This run uses the IHP SG13G2 PDK with a modified .lib file. The gates' delay, capacitance and power values were changed, so the results differ from those of the original IHP SG13G2. The other PDK files (.lef, .gds, wire RC) are unchanged.

$ cat src/rtl/irrig_pkg.sv
// Shared encodings for the irrigation controller timing blocks.
package irrig_pkg;

    localparam logic MODE_DOWN = 1'b0;
    localparam logic MODE_UP   = 1'b1;

    localparam logic LIM_WRAP  = 1'b0;
    localparam logic LIM_SAT   = 1'b1;

endpackage

$ cat src/rtl/updown_counter_param_tick_gen.sv
// Enable-gated prescaler: issues one step every PRESCALE enabled clocks.
module tick_gen #(
    parameter int unsigned PRESCALE = 1
) (
    input  logic clk,
    input  logic rst,
    input  logic en,
    input  logic clr,
    output logic step
);

    localparam int unsigned CW = (PRESCALE > 1) ? $clog2(PRESCALE) : 1;
    localparam logic [CW-1:0] LAST = CW'(PRESCALE - 1);

    logic [CW-1:0] cnt_q;
    logic [CW-1:0] cnt_d;

    // With PRESCALE=1 the count is pinned at 0 == LAST, so step reduces to en.
    assign step = en && (cnt_q == LAST);

    always_comb begin
        cnt_d = cnt_q;
        if (clr) begin
            cnt_d = '0;
        end else if (en) begin
            cnt_d = (cnt_q == LAST) ? '0 : cnt_q + 1'b1;
        end
    end

    always_ff @(posedge clk) begin
        if (rst) begin
            cnt_q <= '0;
        end else begin
            cnt_q <= cnt_d;
        end
    end

endmodule

$ cat src/rtl/updown_counter_param.sv
// Parametrised up/down interval counter with prescaler, clamped load,
// wrap-or-saturate limiting and boundary flags.
module updown_counter_param
    import irrig_pkg::*;
#(
    parameter int unsigned WIDTH    = 4,
    parameter int unsigned MAX_VAL  = 15,
    parameter int unsigned PRESCALE = 1
) (
    input  logic             clk,
    input  logic             rst,
    input  logic             en,
    input  logic             mode,
    input  logic             sat,
    input  logic             load,
    input  logic [WIDTH-1:0] load_val,
    output logic [WIDTH-1:0] q,
    output logic             tc,
    output logic             at_zero,
    output logic             at_max
);

    localparam logic [WIDTH-1:0] MAX_Q = WIDTH'(MAX_VAL);

    logic [WIDTH-1:0] q_q;
    logic [WIDTH-1:0] q_d;
    logic             tc_q;
    logic             tc_d;
    logic             step;

    tick_gen #(
        .PRESCALE(PRESCALE)
    ) u_tick_gen (
        .clk (clk),
        .rst (rst),
        .en  (en),
        .clr (load),
        .step(step)
    );

    always_comb begin
        q_d  = q_q;
        tc_d = 1'b0;
        if (load) begin
            q_d = (load_val > MAX_Q) ? MAX_Q : load_val;
        end else if (step) begin
            if (mode == MODE_UP) begin
                if (q_q == MAX_Q) begin
                    tc_d = 1'b1;
                    q_d  = (sat == LIM_SAT) ? MAX_Q : '0;
                end else begin
                    q_d = q_q + 1'b1;
                end
            end else begin
                if (q_q == '0) begin
                    tc_d = 1'b1;
                    q_d  = (sat == LIM_SAT) ? '0 : MAX_Q;
                end else begin
                    q_d = q_q - 1'b1;
                end
            end
        end
    end

    always_ff @(posedge clk) begin
        if (rst) begin
            q_q  <= '0;
            tc_q <= 1'b0;
        end else begin
            q_q  <= q_d;
            tc_q <= tc_d;
        end
    end

    assign q       = q_q;
    assign tc      = tc_q;
    assign at_zero = (q_q == '0);
    assign at_max  = (q_q == MAX_Q);

endmodule
$ cat config.mk
export PLATFORM = ihp-sg13g2
export DESIGN_NAME = updown_counter_param
export DESIGN_NICKNAME = d
export VERILOG_FILES = /design/src/rtl/irrig_pkg.sv /design/src/rtl/updown_counter_param_tick_gen.sv /design/src/rtl/updown_counter_param.sv
export SDC_FILE = /design/constraint.sdc
export NUM_CORES = 1
export LEC_CHECK = 0
export BUFFER_PORTS_ARGS = -buffer_cell sg13g2_buf_4
export CAP_MARGIN = 40
export CORE_AREA = 18 18 81 84
export DETAILED_ROUTE_END_ITERATION = 12
export DIE_AREA = 0 0 99 102
export GPL_TIMING_DRIVEN = 0
export LIB_FILES = /design/modified/sg13g2_stdcell_typ_1p20V_25C.lib
export PLACE_DENSITY = 0.45
export SYNTH_ARGS = -nofsm -noshare
export SYNTH_HDL_FRONTEND = slang
export SYNTH_HIERARCHICAL = 1
export SYNTH_SLANG_ARGS = --single-unit
export TNS_END_PERCENT = 30
$ cat constraint.sdc
create_clock -name clk -period 2.3 [get_ports clk]
set_clock_uncertainty 0.2 [all_clocks]
set_input_delay 0 -clock clk [delete_from_list [all_inputs] [get_ports clk]]
set_output_delay 0 -clock clk [all_outputs]
set_load 0.02 [all_outputs]
$ cat ihp-sg13g2_excerpts/config.mk
# Some lines of ihp-sg13g2/config.mk
# A value set with ?= is a default, which the design's own settings replace.
export DONT_USE_CELLS += \
sg13g2_lgcp_1 \
sg13g2_sighold \
sg13g2_slgcp_1 \
sg13g2_dfrbp_2
export IO_PLACER_V ?= Metal2
export IO_PLACER_H ?= Metal3
export CORE_MARGIN ?= 17.5
export PLACE_DENSITY ?= 0.65
export MIN_ROUTING_LAYER    ?= Metal2
export MAX_ROUTING_LAYER    ?= Metal5
$ cat ihp-sg13g2_excerpts/tech.lef
# Some lines of ihp-sg13g2/lef/sg13g2_tech.lef
LAYER Metal2
  TYPE ROUTING ;
  DIRECTION VERTICAL ;
  PITCH 0.48 ;
  WIDTH 0.20 ;
END Metal2
LAYER Metal3
  TYPE ROUTING ;
  DIRECTION HORIZONTAL ;
  PITCH 0.42 ;
  WIDTH 0.20 ;
END Metal3
LAYER Metal4
  TYPE ROUTING ;
  DIRECTION VERTICAL ;
  PITCH 0.48 ;
  WIDTH 0.20 ;
END Metal4
LAYER Metal5
  TYPE ROUTING ;
  DIRECTION HORIZONTAL ;
  PITCH 0.42 ;
  WIDTH 0.20 ;
END Metal5
# Some lines of ihp-sg13g2/lef/sg13g2_stdcell.lef
SITE CoreSite
  CLASS CORE ;
  SIZE 0.48 BY 3.78 ;
END CoreSite
$ cat ihp-sg13g2_excerpts/setRC.tcl
# Some lines of ihp-sg13g2/setRC.tcl
# kohm/um and pF/um, for estimates until the routed wires are extracted.
set_layer_rc -layer Metal2 -resistance 2.53519E-03 -capacitance 1.69121E-04
set_layer_rc -layer Metal3 -resistance 1.54329E-03 -capacitance 1.82832E-04
set_layer_rc -layer Metal4 -resistance 6.31424E-04 -capacitance 1.66454E-04
set_layer_rc -layer Metal5 -resistance 6.84051E-04 -capacitance 8.57431E-05
set_wire_rc -signal -resistance 2.07259E-03 -capacitance 1.73072E-04
set_wire_rc -clock -resistance 2.48603E-03 -capacitance 1.44812E-04
$ cat ihp-sg13g2_excerpts/modified/cells.lib
/* modified .lib (not the original values) */
/* An excerpt, not the whole library; the values are the modified ones that the flow read. Cells:
   for some kinds of gate, the type with the most instances after synthesis (run 1). It also covers
   part of the worst setup path after synthesis (run 1). Some of that path's arcs have their delay
   table, with only the index points near the path's slews and loads. The other tables are samples,
   cut to their first index points. Other cells, attributes and tables are omitted. */
/* /design/modified/sg13g2_stdcell_typ_1p20V_25C.lib (modified) */
library (sg13g2_stdcell_typ_1p20V_25C) {
  delay_model : table_lookup;
  capacitive_load_unit (1,pf);
  leakage_power_unit : "1pW";
  time_unit : "1ns";
  voltage_unit : "1V";
  nom_voltage : 1.2;
  power_lut_template (POWER_7x7ds1) {
    variable_1 : input_transition_time;
    variable_2 : total_output_net_capacitance;
  }
  lu_table_template (TIMING_DELAY_7x7ds1) {
    variable_1 : input_net_transition;
    variable_2 : total_output_net_capacitance;
  }
  power_lut_template (passive_POWER_7x1ds1) {
    variable_1 : input_transition_time;
  }
  cell (sg13g2_a21o_1) {
    area : 12.7008;
    cell_leakage_power : 150.381;
    pin (X) {
      direction : "output";
      function : "((A1*A2)+B1)";
      max_capacitance : 0.3;
      timing () {
        related_pin : "A1";
        timing_sense : positive_unate;
        timing_type : combinational;
        cell_rise (TIMING_DELAY_7x7ds1) {
          index_1 ("0.0186, 0.0966");
          index_2 ("0.001, 0.0234, 0.039");
          values ( \
            "0.0864225, 0.162062, 0.209156", \
            "0.124808, 0.200581, 0.247653" \
          );
        }
      }
    }
    pin (A1) {
      direction : "input";
      capacitance : 0.00296216;
    }
    pin (A2) {
      direction : "input";
      capacitance : 0.00306;
    }
    pin (B1) {
      direction : "input";
      capacitance : 0.00286848;
    }
  }
  cell (sg13g2_and3_1) {
    area : 12.7008;
    cell_leakage_power : 149.595;
    pin (X) {
      direction : "output";
      function : "(A*B*C)";
      max_capacitance : 0.3;
      timing () {
        related_pin : "C";
        timing_sense : positive_unate;
        timing_type : combinational;
        cell_rise (TIMING_DELAY_7x7ds1) {
          index_1 ("0.0186, 0.0966, 0.174");
          index_2 ("0.001, 0.0234, 0.039");
          values ( \
            "0.110174, 0.190807, 0.238", \
            "0.14124, 0.222572, 0.26966", \
            "0.163474, 0.246365, 0.293724" \
          );
        }
      }
    }
    pin (A) {
      direction : "input";
      capacitance : 0.00215536;
    }
    pin (B) {
      direction : "input";
      capacitance : 0.00213725;
    }
    pin (C) {
      direction : "input";
      capacitance : 0.00214411;
    }
  }
  cell (sg13g2_buf_8) {
    area : 23.5872;
    cell_leakage_power : 942.058;
    pin (X) {
      direction : "output";
      function : "A";
      max_capacitance : 2.4;
      timing () {
        related_pin : "A";
        timing_sense : positive_unate;
        timing_type : combinational;
        cell_fall (TIMING_DELAY_7x7ds1) {
          index_1 ("0.0186, 0.0966");
          index_2 ("0.001, 0.1872, 0.312");
          values ( \
            "0.0567367, 0.115726, 0.147872", \
            "0.0901782, 0.150256, 0.182456" \
          );
        }
      }
    }
    pin (A) {
      direction : "input";
      capacitance : 0.00976499;
    }
  }
  cell (sg13g2_dfrbpq_1) {
    area : 48.9888;
    cell_leakage_power : 515.621;
    pin (Q) {
      direction : "output";
      function : "IQ";
      max_capacitance : 0.3;
      timing () {
        related_pin : "CLK";
        timing_sense : non_unate;
        timing_type : rising_edge;
        cell_fall (TIMING_DELAY_7x7ds1) {
          index_1 ("0.0186, 0.0966, 0.174");
          index_2 ("0.0234, 0.039");
          values ( \
            "0.131744, 0.153551", \
            "0.155517, 0.17741", \
            "0.171427, 0.193296" \
          );
        }
      }
    }
    pin (CLK) {
      direction : "input";
      capacitance : 0.00282507;
      internal_power () {
        rise_power (passive_POWER_7x1ds1) {
          index_1 ("0.0186, 0.0966");
          values ( \
            "0.0177853, 0.0171634" \
          );
        }
      }
    }
    pin (D) {
      direction : "input";
      capacitance : 0.00144801;
    }
    pin (RESET_B) {
      direction : "input";
      capacitance : 0.00518839;
    }
    ff (IQ,IQN) {
      clear : "RESET_B'";
      clocked_on : "CLK";
      next_state : "D";
    }
  }
  cell (sg13g2_inv_1) {
    area : 5.4432;
    cell_leakage_power : 65.5233;
    pin (Y) {
      direction : "output";
      function : "!(A)";
      max_capacitance : 0.3;
      timing () {
        related_pin : "A";
        timing_sense : negative_unate;
        timing_type : combinational;
        cell_rise (TIMING_DELAY_7x7ds1) {
          index_1 ("0.0186, 0.0966, 0.174");
          index_2 ("0.001, 0.0234");
          values ( \
            "0.0164518, 0.0679175", \
            "0.0318667, 0.101903", \
            "0.0395674, 0.128824" \
          );
        }
      }
    }
    pin (A) {
      direction : "input";
      capacitance : 0.00332624;
    }
  }
  cell (sg13g2_mux2_2) {
    area : 19.9584;
    cell_leakage_power : 321.664;
    pin (X) {
      direction : "output";
      function : "(!S*A0)+(S*A1)";
      max_capacitance : 0.6;
      timing () {
        related_pin : "A0";
        timing_sense : positive_unate;
        timing_type : combinational;
        cell_rise (TIMING_DELAY_7x7ds1) {
          index_1 ("0.174, 0.3294, 0.6408");
          index_2 ("0.001, 0.0468, 0.078");
          values ( \
            "0.0930366, 0.140941, 0.167416", \
            "0.116993, 0.167195, 0.193782", \
            "0.150571, 0.205359, 0.231648" \
          );
        }
      }
    }
    pin (A0) {
      direction : "input";
      capacitance : 0.00243943;
    }
    pin (A1) {
      direction : "input";
      capacitance : 0.00253024;
    }
    pin (S) {
      direction : "input";
      capacitance : 0.00443712;
    }
  }
  cell (sg13g2_nand4_1) {
    area : 10.8864;
    cell_leakage_power : 98.8975;
    pin (Y) {
      direction : "output";
      function : "!(A*B*C*D)";
      max_capacitance : 0.3;
      timing () {
        related_pin : "A";
        timing_sense : negative_unate;
        timing_type : combinational;
        cell_rise (TIMING_DELAY_7x7ds1) {
          index_1 ("0.0186, 0.0966");
          index_2 ("0.001, 0.0234");
          values ( \
            "0.0267093, 0.0889374", \
            "0.0514748, 0.131318" \
          );
        }
      }
      internal_power () {
        related_pin : "D";
        rise_power (POWER_7x7ds1) {
          index_1 ("0.0186, 0.0966, 0.174");
          index_2 ("0.001, 0.0234");
          values ( \
            "0.00276899, 0.00272451", \
            "0.0025291, 0.00262581", \
            "0.00255595, 0.00255977" \
          );
        }
      }
    }
    pin (A) {
      direction : "input";
      capacitance : 0.00318684;
    }
    pin (B) {
      direction : "input";
      capacitance : 0.00334148;
    }
    pin (C) {
      direction : "input";
      capacitance : 0.00336227;
    }
    pin (D) {
      direction : "input";
      capacitance : 0.00332927;
    }
  }
  cell (sg13g2_nor2_1) {
    area : 7.2576;
    cell_leakage_power : 87.0697;
    pin (Y) {
      direction : "output";
      function : "!(A+B)";
      max_capacitance : 0.3;
    }
    pin (A) {
      direction : "input";
      capacitance : 0.00337515;
    }
    pin (B) {
      direction : "input";
      capacitance : 0.00324016;
    }
  }
  cell (sg13g2_nor4_1) {
    area : 10.8864;
    pin (Y) {
      direction : "output";
      function : "!(A+B+C+D)";
      max_capacitance : 0.3;
      timing () {
        related_pin : "C";
        timing_sense : negative_unate;
        timing_type : combinational;
        cell_rise (TIMING_DELAY_7x7ds1) {
          index_1 ("0.0186, 0.0966");
          index_2 ("0.001, 0.0234");
          values ( \
            "0.0702946, 0.262475", \
            "0.0875275, 0.281079" \
          );
        }
      }
    }
    pin (A) {
      direction : "input";
      capacitance : 0.00331529;
    }
    pin (B) {
      direction : "input";
      capacitance : 0.00333333;
    }
    pin (C) {
      direction : "input";
      capacitance : 0.00329929;
    }
    pin (D) {
      direction : "input";
      capacitance : 0.00314417;
    }
  }
  cell (sg13g2_o21ai_1) {
    area : 9.072;
    cell_leakage_power : 122.841;
    pin (Y) {
      direction : "output";
      function : "!((A1+A2)*B1)";
      max_capacitance : 0.3;
      timing () {
        related_pin : "A1";
        timing_sense : negative_unate;
        timing_type : combinational;
        cell_rise (TIMING_DELAY_7x7ds1) {
          index_1 ("0.0186, 0.0966");
          index_2 ("0.001, 0.0234");
          values ( \
            "0.0641678, 0.214682", \
            "0.0915344, 0.245791" \
          );
        }
      }
      internal_power () {
        related_pin : "B1";
        rise_power (POWER_7x7ds1) {
          index_1 ("0.0186, 0.0966");
          index_2 ("0.001, 0.0234, 0.039");
          values ( \
            "0.00198506, 0.00258703, 0.00257809", \
            "0.00180529, 0.00231037, 0.00235605" \
          );
        }
      }
    }
    pin (A1) {
      direction : "input";
      capacitance : 0.00300068;
    }
    pin (A2) {
      direction : "input";
      capacitance : 0.00297313;
    }
    pin (B1) {
      direction : "input";
      capacitance : 0.00285657;
    }
  }
  cell (sg13g2_or4_1) {
    area : 14.5152;
    cell_leakage_power : 171.27;
    pin (X) {
      direction : "output";
      function : "(A+B+C+D)";
      max_capacitance : 0.3;
      timing () {
        related_pin : "A";
        timing_sense : positive_unate;
        timing_type : combinational;
        cell_rise (TIMING_DELAY_7x7ds1) {
          index_1 ("0.0186, 0.0966, 0.174");
          index_2 ("0.001, 0.0234, 0.039");
          values ( \
            "0.0506625, 0.102893, 0.136032", \
            "0.0829725, 0.135089, 0.168238", \
            "0.105299, 0.158341, 0.191371" \
          );
        }
      }
    }
    pin (A) {
      direction : "input";
      capacitance : 0.00251021;
    }
    pin (B) {
      direction : "input";
      capacitance : 0.00242224;
    }
    pin (C) {
      direction : "input";
      capacitance : 0.00239046;
    }
    pin (D) {
      direction : "input";
      capacitance : 0.00231082;
    }
  }
  cell (sg13g2_tiehi) {
    area : 7.2576;
    cell_leakage_power : 42.9689;
    pin (L_HI) {
      direction : "output";
      function : "1";
    }
  }
}
Results with the modified .lib:
Word level (Yosys, flattened, before mapping)
Cells that the tools add are included.
Word-level totals
  input bits: 10
  output and inout bits: 7
  word-level logic and storage cells: 25
  register bits: 6
Cells by class
  add/sub/neg operators: 3
  muxes and demuxes: 11
  reductions and logical operators: 5
  bitwise logic cells: 2
  eq/ne operators: 1
Operators with widths (count)
  two-way mux 4 bit: 7
  adder 4 x 1 -> 4 bit (second input constant): 1
  == test 4 bit (second input constant): 1
  zero test 4 bit: 1
  two-way mux 1 bit: 4
  subtractor 4 x 1 -> 4 bit (second input constant): 1
  OR reduction 3 bit: 1
  inverter 1 bit: 2
  nonzero test 2 bit: 1
  OR reduction 2 bit: 1
  adder 1 bit (second input constant): 1
  logical AND 1 bit: 1

Longest topological paths before layout
Gate-level depths: netlist (run 1).
  depth after elaboration: 5
  depth in mapped cells: 5
  gate-level depth less buffers: 4

Cells and area by module
Netlist (run 1), hierarchy kept.
Modules (own cells, without submodules)
  updown_counter_param: instances 1, cells each 62, area each 809.1 um^2
  tick_gen: instances 1, cells each 1, area each 7.3 um^2

Worst setup path before layout (run 1)
Ideal clock, no wire load.
  path type: reg-to-reg
  start point: register q_q[0] (netlist: q[0])
  end point: register tc_q (netlist: tc)
  path buffers: 1
  data required time: 2025 ps
  stages on the path, launching flop included: 5
  arrival time: 715 ps
  setup slack: 1310 ps
  clock period less this slack: 990 ps
  path through: dfrbpq_1 -> buf_8 -> nor4_1 -> mux2_2 -> and3_1
On the way
  longest elaborated chain between the ends: 3
  elaborated cells between the ends (all ways): 5
  those cells by class: 1 x eq/ne; 3 x mux; 1 x reduce/logical
RTL lines
  from (decl): RTL line updown_counter_param.sv:25  | logic [WIDTH-1:0] q_q;
  from (signal assigned): RTL line updown_counter_param.sv:70  | q_q <= q_d;
  zero test 4 bit
  via at_zero: RTL line updown_counter_param.sv:19  | output logic at_zero,
  two-way mux 1 bit: RTL line updown_counter_param.sv:55  | if (q_q == '0) begin
  two-way mux 1 bit: RTL line updown_counter_param.sv:47  | if (mode == MODE_UP) begin
  to (signal assigned): RTL line updown_counter_param.sv:71  | tc_q <= tc_d;
  to (decl): RTL line updown_counter_param.sv:27  | logic tc_q;
The timed path passes the listed nets, and every way through them passes these cells.
A chain may end at the register's enable or synchronous reset.

Final worst setup path (run 1)
  start point: register q_q[1] (netlist: q[1])
  end point: register q_q[1] (netlist: q[1])
On the way
  longest elaborated chain between the ends: 5
  elaborated cells between the ends (all ways): 9
  those cells by class: 2 x add/sub; 1 x eq/ne; 5 x mux; 1 x reduce/logical
RTL lines
  subtractor 4 x 1 -> 4 bit, or another cell as far along: RTL line updown_counter_param.sv:59  | q_d = q_q - 1'b1;
  two-way mux 4 bit (on tied branches): RTL line updown_counter_param.sv:55, updown_counter_param.sv:48
  two-way mux 4 bit (*): RTL line updown_counter_param.sv:47
  two-way mux 4 bit (*): RTL line updown_counter_param.sv:46  | end else if (step) begin
  two-way mux 4 bit (*): RTL line updown_counter_param.sv:44  | if (load) begin
Mark *: on every way between the ends. The rest lies on a longest branch, timed or not. The select of a mux whose other input is x is not followed.

Use of the excerpt's cells after synthesis (run 1)
Cells by type
  o21ai_1: count 8, area 72.6 um^2
  nor2_1: count 7, area 50.8 um^2
  nand4_1: count 6, area 65.3 um^2
  dfrbpq_1: count 5, area 244.9 um^2
  inv_1: count 5, area 27.2 um^2
  a21o_1: count 4, area 50.8 um^2
  buf_8: count 1, area 23.6 um^2
  mux2_2: count 1, area 20.0 um^2
  or4_1: count 1, area 14.5 um^2
  and3_1: count 1, area 12.7 um^2
  nor4_1: count 1, area 10.9 um^2
  tiehi: count 1, area 7.3 um^2
  other types (15): count 22, area 215.8 um^2
  total: count 63, area 816.4 um^2

Worst setup path after synthesis (run 1), arc by arc
Ideal clock, no wire load.
Launch
  path type: reg-to-reg
  launch clock arrival: 0.0000 ns
Arcs
  dfrbpq_1: arc CLK -> Q, transitions rise -> fall, input slew 0.0000 ns, load 0.0345 pF, arc delay 0.1416 ns
  buf_8: arc A -> X, transitions fall -> fall, input slew 0.0704 ns, load 0.0327 pF, arc delay 0.0891 ns
  nor4_1: arc C -> Y, transitions fall -> rise, input slew 0.0264 ns, load 0.0225 pF, arc delay 0.2564 ns
  mux2_2: arc A0 -> X, transitions rise -> rise, input slew 0.3080 ns, load 0.0022 pF, arc delay 0.1150 ns
  and3_1: arc C -> X, transitions rise -> rise, input slew 0.0210 ns, load 0.0014 pF, arc delay 0.1127 ns
End of the path
  arrival time: 0.7148 ns
  data required time: 2.0252 ns
  setup slack: 1.3104 ns

Results with the modified .lib:
==> results by group, run 1 <==
Setup path
  – Most used cell along the critical path: o21ai_1
  – CP Launch Type: flip-flop
  – Worst R2R Path Depth: 7
  – CP Data Arrival Time: 1330 ps
  – Nature of the critical path endpoint: flip-flop
  – R2r endpoint: q[1]
  – Slowest-stage cell, CP: dlygate4sd3_1
  – Reg2reg setup slack: 820 ps
  – Worst Path Required: 2160 ps
  – Slowest stage delay, CP: ~350 ps
  – CP Cell Sequence: buf_1 > and2_1 > buf_2 > o21ai_1 > a221oi_1 > o21ai_1 > dlygate4sd3_1
  – WS Path Type: flip-flop to flip-flop
  – Crit Path Max Fanout: 8
  – Reg2reg start: q[1]

Routing
  – Pre-Repair DR Iteration Count: 3
  – Metal3 wire length: 1114 um
  – Total wire length: roughly 2100 um
  – Metal2 WL: 1009 um
  – Via density: approximately 5.4
  – Routed Antenna Nets: 0
  – DR vias: approximately 550
  – WL Metal4: 0 um
  – Drt initial violations: 49
  – Routed WL per cell: 20.82 um
  – DRC viols: 0

Min path
  – Hold-critical path depth: 1
  – Hold Crit Start: tc
  – Hold Path Class: flip-flop to output pin
  – WHS Endpoint: tc

Floorplan
  – Chip Width: between 90 and 100 um
  – Die footprint: 10100 um^2
  – Die height: roughly 100 um
  – Initial Util: 20.36%
  – Row count: 17
  – Ports: 17
  – Num tapcells: 0
  – Area of the core: between 4000 and 5000 um^2

Yosys
  – Post-synth cell types: 27
  – Proportion of synthesized area in mux cells: ~2.4%
  – Sequential area share after synthesis: between 30% and 40%
  – Compound-Gate Fraction of Synth Area: a little over a fifth
  – Post-synthesis xor/xnor area fraction: 0%
  – YS warnings: 4
  – Seq cells post-synth: 5
  – Share of synthesized cell area in and, or, nand and nor gates: a little over a third
  – Mapped Area: between 800 and 900 um^2
  – Largest family of logic cells by synthesized area: simple AND/OR/NAND/NOR gates
  – Mapped Cells: between 60 and 70
  – Syn_area_per_cell: ~13 um^2

Clocking
  – Worst skew pair latency: approximately 130 ps
  – CTS tree: done
  – TritonCTS Sinks: 5
  – Clock transition time at the flip-flop clock pins of the worst setup and hold paths: ~30 ps
  – Num CTS Buffers: 3
  – H-Tree Depth: 1
  – Root cell of the clock tree: buf_2
  – Postcts setup bufs: 0
  – Clk buf depth: 2

STA
  – Worst slew pin tran: ~170 ps
  – Pins over their fanout limit: 0
  – Max Freq: 677.9 MHz
  – Pins Over Slew Limit: 0
  – Period Utilization, post-route: between 60% and 70%
  – RSZ-0062 raised after global routing: no
  – Max_slew headroom: 93.23%
  – Final setup fails: 0
  – Endpoints failing hold: 0
  – Min Tclk post-route: 1475 ps
  – Setup TNS: 0 ps
  – Worst setup margin: slightly above 800 ps

Global routing
  – Global routing Metal3 resource utilization: 6.206%
  – Initial antenna violation count: 0
  – Vias in the first global route: around 630
  – Metal4 usage: 0%
  – GR Util Metal2: 6.723%
  – GR peak layer: Metal2
  – Largest net degree at the start of global routing: 9
  – Total global-route track usage: under 10%
  – First-pass GRT wire length: roughly 3600 um
  – GRT overflow: 0

Pwr
  – Power Total: between 300 and 400 uW
  – Cell Pwr Density: 297.8 nW/um^2
  – Max VDD drop: 1.124 mV
  – LEAKAGE: about 0.14 uW

Cells and area
  – Layout Nets: about 110
  – Layout cell share with drive strength beyond 1: between 20% and 30%
  – Area growth from synthesis to layout: 63.33%
  – Filler Cell Count: around 280
  – Antenna cells: 0

Status
  – Status: finished, final reports clean

Place
  – Number of port buffers: 15
  – Place WS: roughly 1200 ps
  – Final HPWL DP: approximately 1600 um
  – Final Wtd Congestion: around 0.47

Flow run
  – # Max-Cap Violations: 0
[power breakdown]
part	total (uW)	switching [uW]	internal (uW)
registers	205	4.80	200
clock network	82.9	23.5	59.3
logic	109	35.9	73.1
total	397	64.2	333
[metrics by stage]
| step | utilization, % | hold WS, ps | cell area [um^2] | std cells |
|---|---|---|---|---|
| after floorplan | - | -158.8 | 845.5 | 67 |
| after global placement | 26.52 | -65.95 | 1063 | 82 |
| after detailed placement | 27.06 | -66.05 | 1085 | 85 |
| after CTS | 33.26 | 109.3 | 1334 | 102 |
| after global routing | 33.26 | 119.2 | 1334 | 102 |
| final | 33.26 | 105.5 | 1334 | 102 |
[synthesized netlist by cell type]
master / instances / area (um^2)
buf_1: 1 / 7.258
buf_8: 1 / 23.59
nand2_1: 3 / 21.77
and3_2: 1 / 12.70
nor3_1: 1 / 9.072
nand3_1: 3 / 27.22
nor2b_1: 2 / 18.14
a21oi_1: 1 / 9.072
and2_2: 1 / 10.89
a22oi_1: 3 / 32.55
nand4_1: 6 / 65.32
dfrbpq_1: 5 / 244.9
inv_1: 5 / 27.22
nor3_2: 1 / 16.33
nor2_1: 7 / 50.80
a221oi_1: 1 / 14.52
buf_2: 1 / 9.072
nor4_1: 1 / 10.89
or2_1: 1 / 9.072
a21o_1: 4 / 50.80
tiehi: 1 / 7.258
mux2_2: 1 / 19.96
and2_1: 1 / 9.072
and3_1: 1 / 12.70
o21ai_1: 8 / 72.58
nand2b_1: 1 / 9.072
or4_1: 1 / 14.52
[kinds of logic after synthesis]
kind of cell           after synthesis
multiplexers                         1
flip-flops                           5
AND/OR/NAND/NOR                     31
AO/OA/AOI/OAI                       17
other                                1
buffers and inverters                8
[worst max-delay path, delay by kind of cell (launching register included)]
| family | cells | cell delay (ps) |
|---|---|---|
| AO/OA/AOI/OAI | 3 | 350 |
| AND/OR/NAND/NOR | 1 | 120 |
| buffers and inverters | 3 | 590 |
| flip-flops | 1 | 140 |
[routing by layer]
metal | share of wire, % | vias up
Metal3 | 52 | 0
Metal1 | - | 306
Metal5 | 0 | -
Metal4 | 0 | 0
Metal2 | 48 | 247
[area by class of cell]
type / count / area (um^2) / area share (%)
multi-input combinational: 49 / 497.1 / 37.28
sequential: 5 / 244.9 / 18.37
buffer: 3 / 39.92 / 2.993
tie: 5 / 36.29 / 2.721
clock buffer: 4 / 36.29 / 2.721
timing repair buffer: 31 / 451.8 / 33.88
inverter: 5 / 27.22 / 2.041
[how the worst max path moves through the flow]
| stage | to | cells after the start | startpoint | slack (ps) |
|---|---|---|---|---|
| final | q[1] | 7 | q[1] | 820 |
| after global routing | q[1] | 7 | q[1] | 740 |
| after CTS | q[2] | 7 | q[2] | 840 |
| after detailed placement | q[1] | 6 | q[1] | 1190 |
| after global placement | q[1] | 4 | q[2] | 1300 |
| after floorplan | tc | 4 | q[0] | 1310 |
[sequential cells by signal, indices dropped and copies added (netlist names)]
| signal | flops |
|---|---|
| q | 4 |
| tc | 1 |
[layout by cell type (no fill, tap or decap), types with 2 or more instances in the layout]
cell type      count
a22oi_1            3
buf_4             15
a21o_1             4
inv_1              5
dlygate4sd3_1     13
tiehi              5
dfrbpq_1           5
nor2b_1            2
nand2_1            3
nor2_1             7
nand3_1            3
buf_2              5
nand4_1            6
o21ai_1            8
buf_1              4
[repair_timing]
item / in CTS / in global routing
endpoints found under the hold margin: 5 / 0
hold buffers: 13 / 0
gates resized for setup: 0 / 0
Note: power is estimated with default switching activity, not from simulation.
==> run 2, diff against run 1 <==
==> constraint.sdc (replaced) <==
create_clock -name clk -period 1.5 [get_ports clk]
set_clock_uncertainty 0.2 [all_clocks]
set_input_delay 0 -clock clk [delete_from_list [all_inputs] [get_ports clk]]
set_output_delay 0 -clock clk [all_outputs]
set_load 0.02 [all_outputs]
Results with the modified .lib:
==> run 2 against run 1 <==
Against the previous run: sequential cell count unchanged; final area grew 0.68%; register-to-register slack lost 730 ps; clock power increased by 53%; critical endpoint is now q[2]; largest power group unchanged.
==> results by group, run 2 (synthesis results as in run 1) <==
Status
  – Status: finished, final reports clean

Pwr
  – LEAKAGE: roughly 0.14 uW
  – Clk pwr share: a little over a fifth
  – Max VDD drop: around 1.9 mV
  – Comb power frac: ~28%
  – Cell Pwr Density: 455.6 nW/um^2
  – Internal Power: 513.0 uW
  – Sw frac: 16.13%
  – Flop pwr share: between 50% and 60%
  – NetSw: 98.67 uW

Clocking
  – Worst skew pair latency: roughly 130 ps
  – CTS tree: done
  – Num CTS Buffers: 3
  – Clk buf depth: 2
  – TritonCTS Sinks: 5
  – H-Tree Depth: 1
  – Postcts setup bufs: 0
  – Clock transition time at the flip-flop clock pins of the worst setup and hold paths: about 30 ps
  – Root cell of the clock tree: buf_2

Floorplan
  – Ports: 17
  – Num tapcells: 0
  – Chip Width: approximately 99 um
  – Area of the core: around 4000 um^2
  – Row count: 17
  – Initial Util: roughly 20%
  – Die height: between 100 and 150 um
  – Die footprint: 10100 um^2

Setup path
  – Crit Path Max Fanout: 7
  – CP Cell Sequence: dlygate4sd3_1 > buf_1 > nor2_1 > o21ai_1 > dlygate4sd3_1 > o21ai_1 > dlygate4sd3_1
  – Slowest stage delay, CP: 350 ps
  – CP Data Arrival Time: between 1000 and 1500 ps
  – Most used cell along the critical path: dlygate4sd3_1
  – Nature of the critical path endpoint: flip-flop
  – Reg2reg start: q[1]
  – Worst R2R Path Depth: 7
  – WS Path Type: input pin to flip-flop
  – Slowest-stage cell, CP: dlygate4sd3_1
  – Worst Path Required: 1360 ps
  – Reg2reg setup slack: ~90 ps
  – CP Launch Type: input pin
  – R2r endpoint: q[1]

Routing
  – Routed Antenna Nets: 0
  – Total wire length: roughly 2100 um
  – Pre-Repair DR Iteration Count: 3
  – Via density: between 5 and 6
  – Drt initial violations: 50
  – Routed WL per cell: approximately 21 um
  – DR vias: 546
  – DRC viols: 0

Cells and area
  – Antenna cells: 0
  – Final core utilization: between 30% and 40%
  – Area growth from synthesis to layout: 64.44%
  – Most common cell after layout, fill and taps aside: buf_4
  – Most frequent cells in the layout: buf_4 (15), dlygate4sd3_1 (13), buf_2 (8), o21ai_1 (8)
  – Layout Nets: approximately 110
  – Final instance area: between 1000 and 1500 um^2
  – Layout cell share with drive strength beyond 1: 28.43%
  – Max reg flops: 4

STA
  – Min Tclk post-route: 1444 ps
  – WHS: ~110 ps
  – Endpoints failing hold: 0
  – Period Utilization, post-route: 96.28%
  – Pins over their fanout limit: 0
  – Final setup fails: 0
  – Pins Over Slew Limit: 0
  – Max_slew headroom: 93.23%
  – Setup TNS: 0 ps
  – Worst slew pin tran: between 150 and 200 ps
  – Max Freq: 692.4 MHz
  – RSZ-0062 raised after global routing: no

Global routing
  – Vias in the first global route: roughly 630
  – Total global-route track usage: 3.233%
  – Initial antenna violation count: 0
  – First-pass GRT wire length: around 3600 um
  – GRT overflow: 0
  – Largest net degree at the start of global routing: 9

Place
  – Placed inst area: ~1100 um^2
  – Number of port buffers: 15
  – Final HPWL DP: 1632 um
  – Final Wtd Congestion: between 0.4 and 0.5

Min path
  – Hold-critical path depth: 1
  – Hold Crit Start: tc
  – Hold Path Class: flip-flop to output pin
  – WHS Endpoint: tc

Flow run
  – # Max-Cap Violations: 0
## run 2: cell types whose count changed in the layout (fill, tap and decap cells not counted)
cell    change
buf_1       -3
nor2_2      +1
buf_2       +3
nor2_1      -1
## run 2: worst max path at each step
stage / from / endpoint / cells after the start
after detailed placement: q[1] / q[1] / 6
after CTS: q[2] / q[2] / 7
after global placement: q[2] / q[1] / 4
after floorplan: q[0] / tc / 4
after global routing: q[1] / q[1] / 7
final: en / q[2] / 7
## run 2: what timing repair did
action,4_1_cts,5_1_grt
resized for setup,0,4
hold endpoints to repair,5,0
endpoints found under the setup margin,0,2
hold buffers,13,0
## run 2: final cells by class
type | count | area, um^2
Buffer | 3 | 39.92
Tie cell | 5 | 36.29
Multi-Input combinational cell | 49 | 500.8
Clock buffer | 4 | 36.29
Fill cell | 276 | 2667
Timing Repair Buffer | 31 | 457.2
Sequential cell | 5 | 244.9
Inverter | 5 | 27.22
## run 2: routing by layer
layer | wire length [um] | track usage, %
Metal2 | 1021 | 6.723
Metal3 | 1113 | 6.206
Metal4 | 0 | 0
Metal5 | 0 | 0
## run 2: stage by stage
| step | total power (uW) | setup slack [ps] | std cells |
|---|---|---|---|
| after global routing | 630.7 | 9.963 | 102 |
| after detailed placement | 446.5 | 394.5 | 85 |
| final | 611.8 | 55.82 | 102 |
| after global placement | 442.9 | 503.5 | 82 |
| after floorplan | 382.3 | 510.4 | 67 |
| after CTS | 609.4 | 43.25 | 102 |
## run 2: power by group through the flow
stage | clock, uW | combinational [uW] | sequential, uW
5_1_grt | 133 | 181 | 316
6_report | 127 | 170 | 315
3_3_place_gp | 0 | 119 | 323
4_1_cts | 128 | 167 | 315
3_5_place_dp | 0 | 129 | 318
2_1_floorplan | 0 | 58.8 | 323
## run 2: worst max-delay path: cells and delay by family
kind / cells / cell delay [ps]
compound gates: 2 / 110
buf+inv: 4 / 1150
simple gates: 1 / 40
==> run 3, diff against run 2 <==
--- a/config.mk
+++ b/config.mk
@@ -12,7 +12,6 @@
 export DIE_AREA = 0 0 99 102
 export GPL_TIMING_DRIVEN = 0
 export LIB_FILES = /design/modified/sg13g2_stdcell_typ_1p20V_25C.lib
-export PLACE_DENSITY = 0.45
 export SYNTH_ARGS = -nofsm -noshare
 export SYNTH_HDL_FRONTEND = slang
 export SYNTH_HIERARCHICAL = 1
==> constraint.sdc (replaced) <==
create_clock -name clk -period 1.6 [get_ports clk]
set_clock_uncertainty 0.2 [all_clocks]
set_input_delay 0 -clock clk [delete_from_list [all_inputs] [get_ports clk]]
set_output_delay 0 -clock clk [all_outputs]
set_load 0.02 [all_outputs]
Results with the modified .lib:
==> run 3 against run 2 <==
Against the previous run: via count up 4.8%; sequential cell count did not move; core utilization stayed put; power is 6.6% lower; global-route usage decreased by 0.19 points; sequential power shrank 6.7%; cell count rose by 0.98%; die area is the same; worst hold slack got worse by 2.1 ps; combinational power fell by 6%; clock power shrank 7%; critical path type is now flip-flop to flip-flop; critical endpoint is now q[1].
==> results by group, run 3 (synthesis results as in run 1) <==
Setup path
  – CP Launch Type: flip-flop
  – Nature of the critical path endpoint: flip-flop
  – Slowest-stage cell, CP: dlygate4sd3_1
  – Reg2reg start: q[1]
  – Critical Path Source: q[1]
  – WS Path Type: flip-flop to flip-flop
  – Worst Path Required: between 1000 and 1500 ps
  – CP Cell Sequence: buf_1 > buf_2 > and2_1 > buf_2 > o21ai_1 > a221oi_1 > o21ai_1 > dlygate4sd3_1
  – Crit Path Max Fanout: 8
  – Reg2reg setup slack: 130 ps
  – CP Data Arrival Time: ~1300 ps
  – Slowest stage delay, CP: 350 ps

STA
  – Pins Over Slew Limit: 0
  – Min Tclk post-route: approximately 1500 ps
  – Setup TNS: 0 ps
  – Endpoints failing hold: 0
  – Period Utilization, post-route: about nine tenths
  – Max Freq: 682.3 MHz
  – RSZ-0062 raised after global routing: no
  – Max_slew headroom: between 90% and 100%
  – Worst slew pin tran: between 150 and 200 ps
  – Pins over their fanout limit: 0
  – Final setup fails: 0

Routing
  – Metal3 wire length: slightly below 1000 um
  – Metal2 WL: 1000 um
  – Drt initial violations: between 90 and 100
  – WL Metal4: 68 um
  – Via density: 5.553
  – Routed WL per cell: slightly below 20 um
  – Pre-Repair DR Iteration Count: 4
  – Routed Antenna Nets: 0
  – Total wire length: ~2000 um
  – DRC viols: 0
  – DR vias: about 570

Cells and area
  – Area growth from synthesis to layout: 64.44%
  – Most common cell after layout, fill and taps aside: buf_4
  – Layout Nets: between 100 and 150
  – Most frequent cells in the layout: buf_4 (15), dlygate4sd3_1 (13), o21ai_1 (8)
  – Antenna cells: 0
  – Layout cell share with drive strength beyond 1: between 20% and 30%
  – Max reg flops: 4

Floorplan
  – Die height: slightly above 100 um
  – Area of the core: ~4000 um^2
  – Chip Width: 99 um
  – Die footprint: ~10000 um^2
  – Initial Util: roughly a fifth
  – Num tapcells: 0
  – Ports: 17
  – Row count: 17

Global routing
  – GRT overflow: 0
  – Largest net degree at the start of global routing: 9
  – Total global-route track usage: 3.045%
  – Vias in the first global route: around 570
  – First-pass GRT wire length: 3441 um
  – Initial antenna violation count: 0

Clocking
  – Num CTS Buffers: 3
  – TritonCTS Sinks: 5
  – Clk buf depth: 2
  – CTS tree: done
  – Postcts setup bufs: 0
  – H-Tree Depth: 1
  – Clock transition time at the flip-flop clock pins of the worst setup and hold paths: about 40 ps
  – Root cell of the clock tree: buf_2
  – Worst skew pair latency: between 100 and 150 ps

Flow run
  – # Max-Cap Violations: 0

Status
  – Status: finished, final reports clean

Place
  – Number of port buffers: 15
  – Final Wtd Congestion: ~0.47
  – Final HPWL DP: roughly 1600 um

Min path
  – Hold Path Class: flip-flop to output pin
  – Hold Crit Start: tc

Pwr
  – Power Total: 571.4 uW
  – LEAKAGE: between 0.1 and 0.15 uW
  – Cell Pwr Density: roughly 430 nW/um^2
  – Max VDD drop: approximately 1.2 mV
-- run 3: changes by cell type in the layout (fill, tap and decap cells not counted) --
cell and change:
buf_1 +3, buf_2 -2, nor2_1 +1, nor2_2 -1
-- run 3: repair_timing --
item / in CTS / in global routing
setup endpoints to repair: 0 / 1
gates resized for setup: 0 / 1
hold buffers: 13 / 0
endpoints found under the hold margin: 5 / 0
-- run 3: cell type report --
type,count,area [um^2]
clock buffers,4,36.29
repair buffers,32,460.9
flip-flops and latches,5,244.9
plain buffers,3,39.92
tie cells,5,36.29
inverters,5,27.22
multi-input cells,49,497.1
fillers,274,2667
-- run 3: report_power, final --
part | switching (uW) | internal [uW]
registers | 5.67 | 288
clock network | 32.7 | 85.2
logic | 52.8 | 107
total | 91.2 | 480
-- run 3: worst max-delay path, delay by kind of cell, from the launching register on --
family | cells | cell delay (ps)
buf+inv | 4 | 650
compound gates | 3 | 330
flops | 1 | 110
simple gates | 1 | 100
-- run 3: stage by stage --
stage | hold slack, ps | worst slack, ps | utilization, % | instance area (um^2) | cells
finish | 103.4 | 134.5 | 33.48 | 1343 | 103
CTS | 110.2 | 65.04 | 33.44 | 1341 | 103
floorplan | -158.8 | 610.4 | - | 845.5 | 67
detailed placement | -73.70 | 408.5 | 27.24 | 1092 | 86
global placement | -72.26 | 620.2 | 26.52 | 1063 | 82
global route | 133.9 | 49.93 | 33.48 | 1343 | 103
-- run 3: path summary, 6_finish.rpt --
check,to,cells after the start
setup reg to reg,q[1],8
hold reg to reg,q[3],3
setup / recovery,q[1],8
hold / removal,tc,1
-- run 3: metal layers --
layer / vias to the layer above / global-route usage, % / share of wire, %
Metal2: 255 / 7.287 / 49
Metal3: 11 / 5.091 / 47
Metal5: - / 0 / 0
Metal4: 0 / 0 / 3.3
Metal1: 306 / - / -
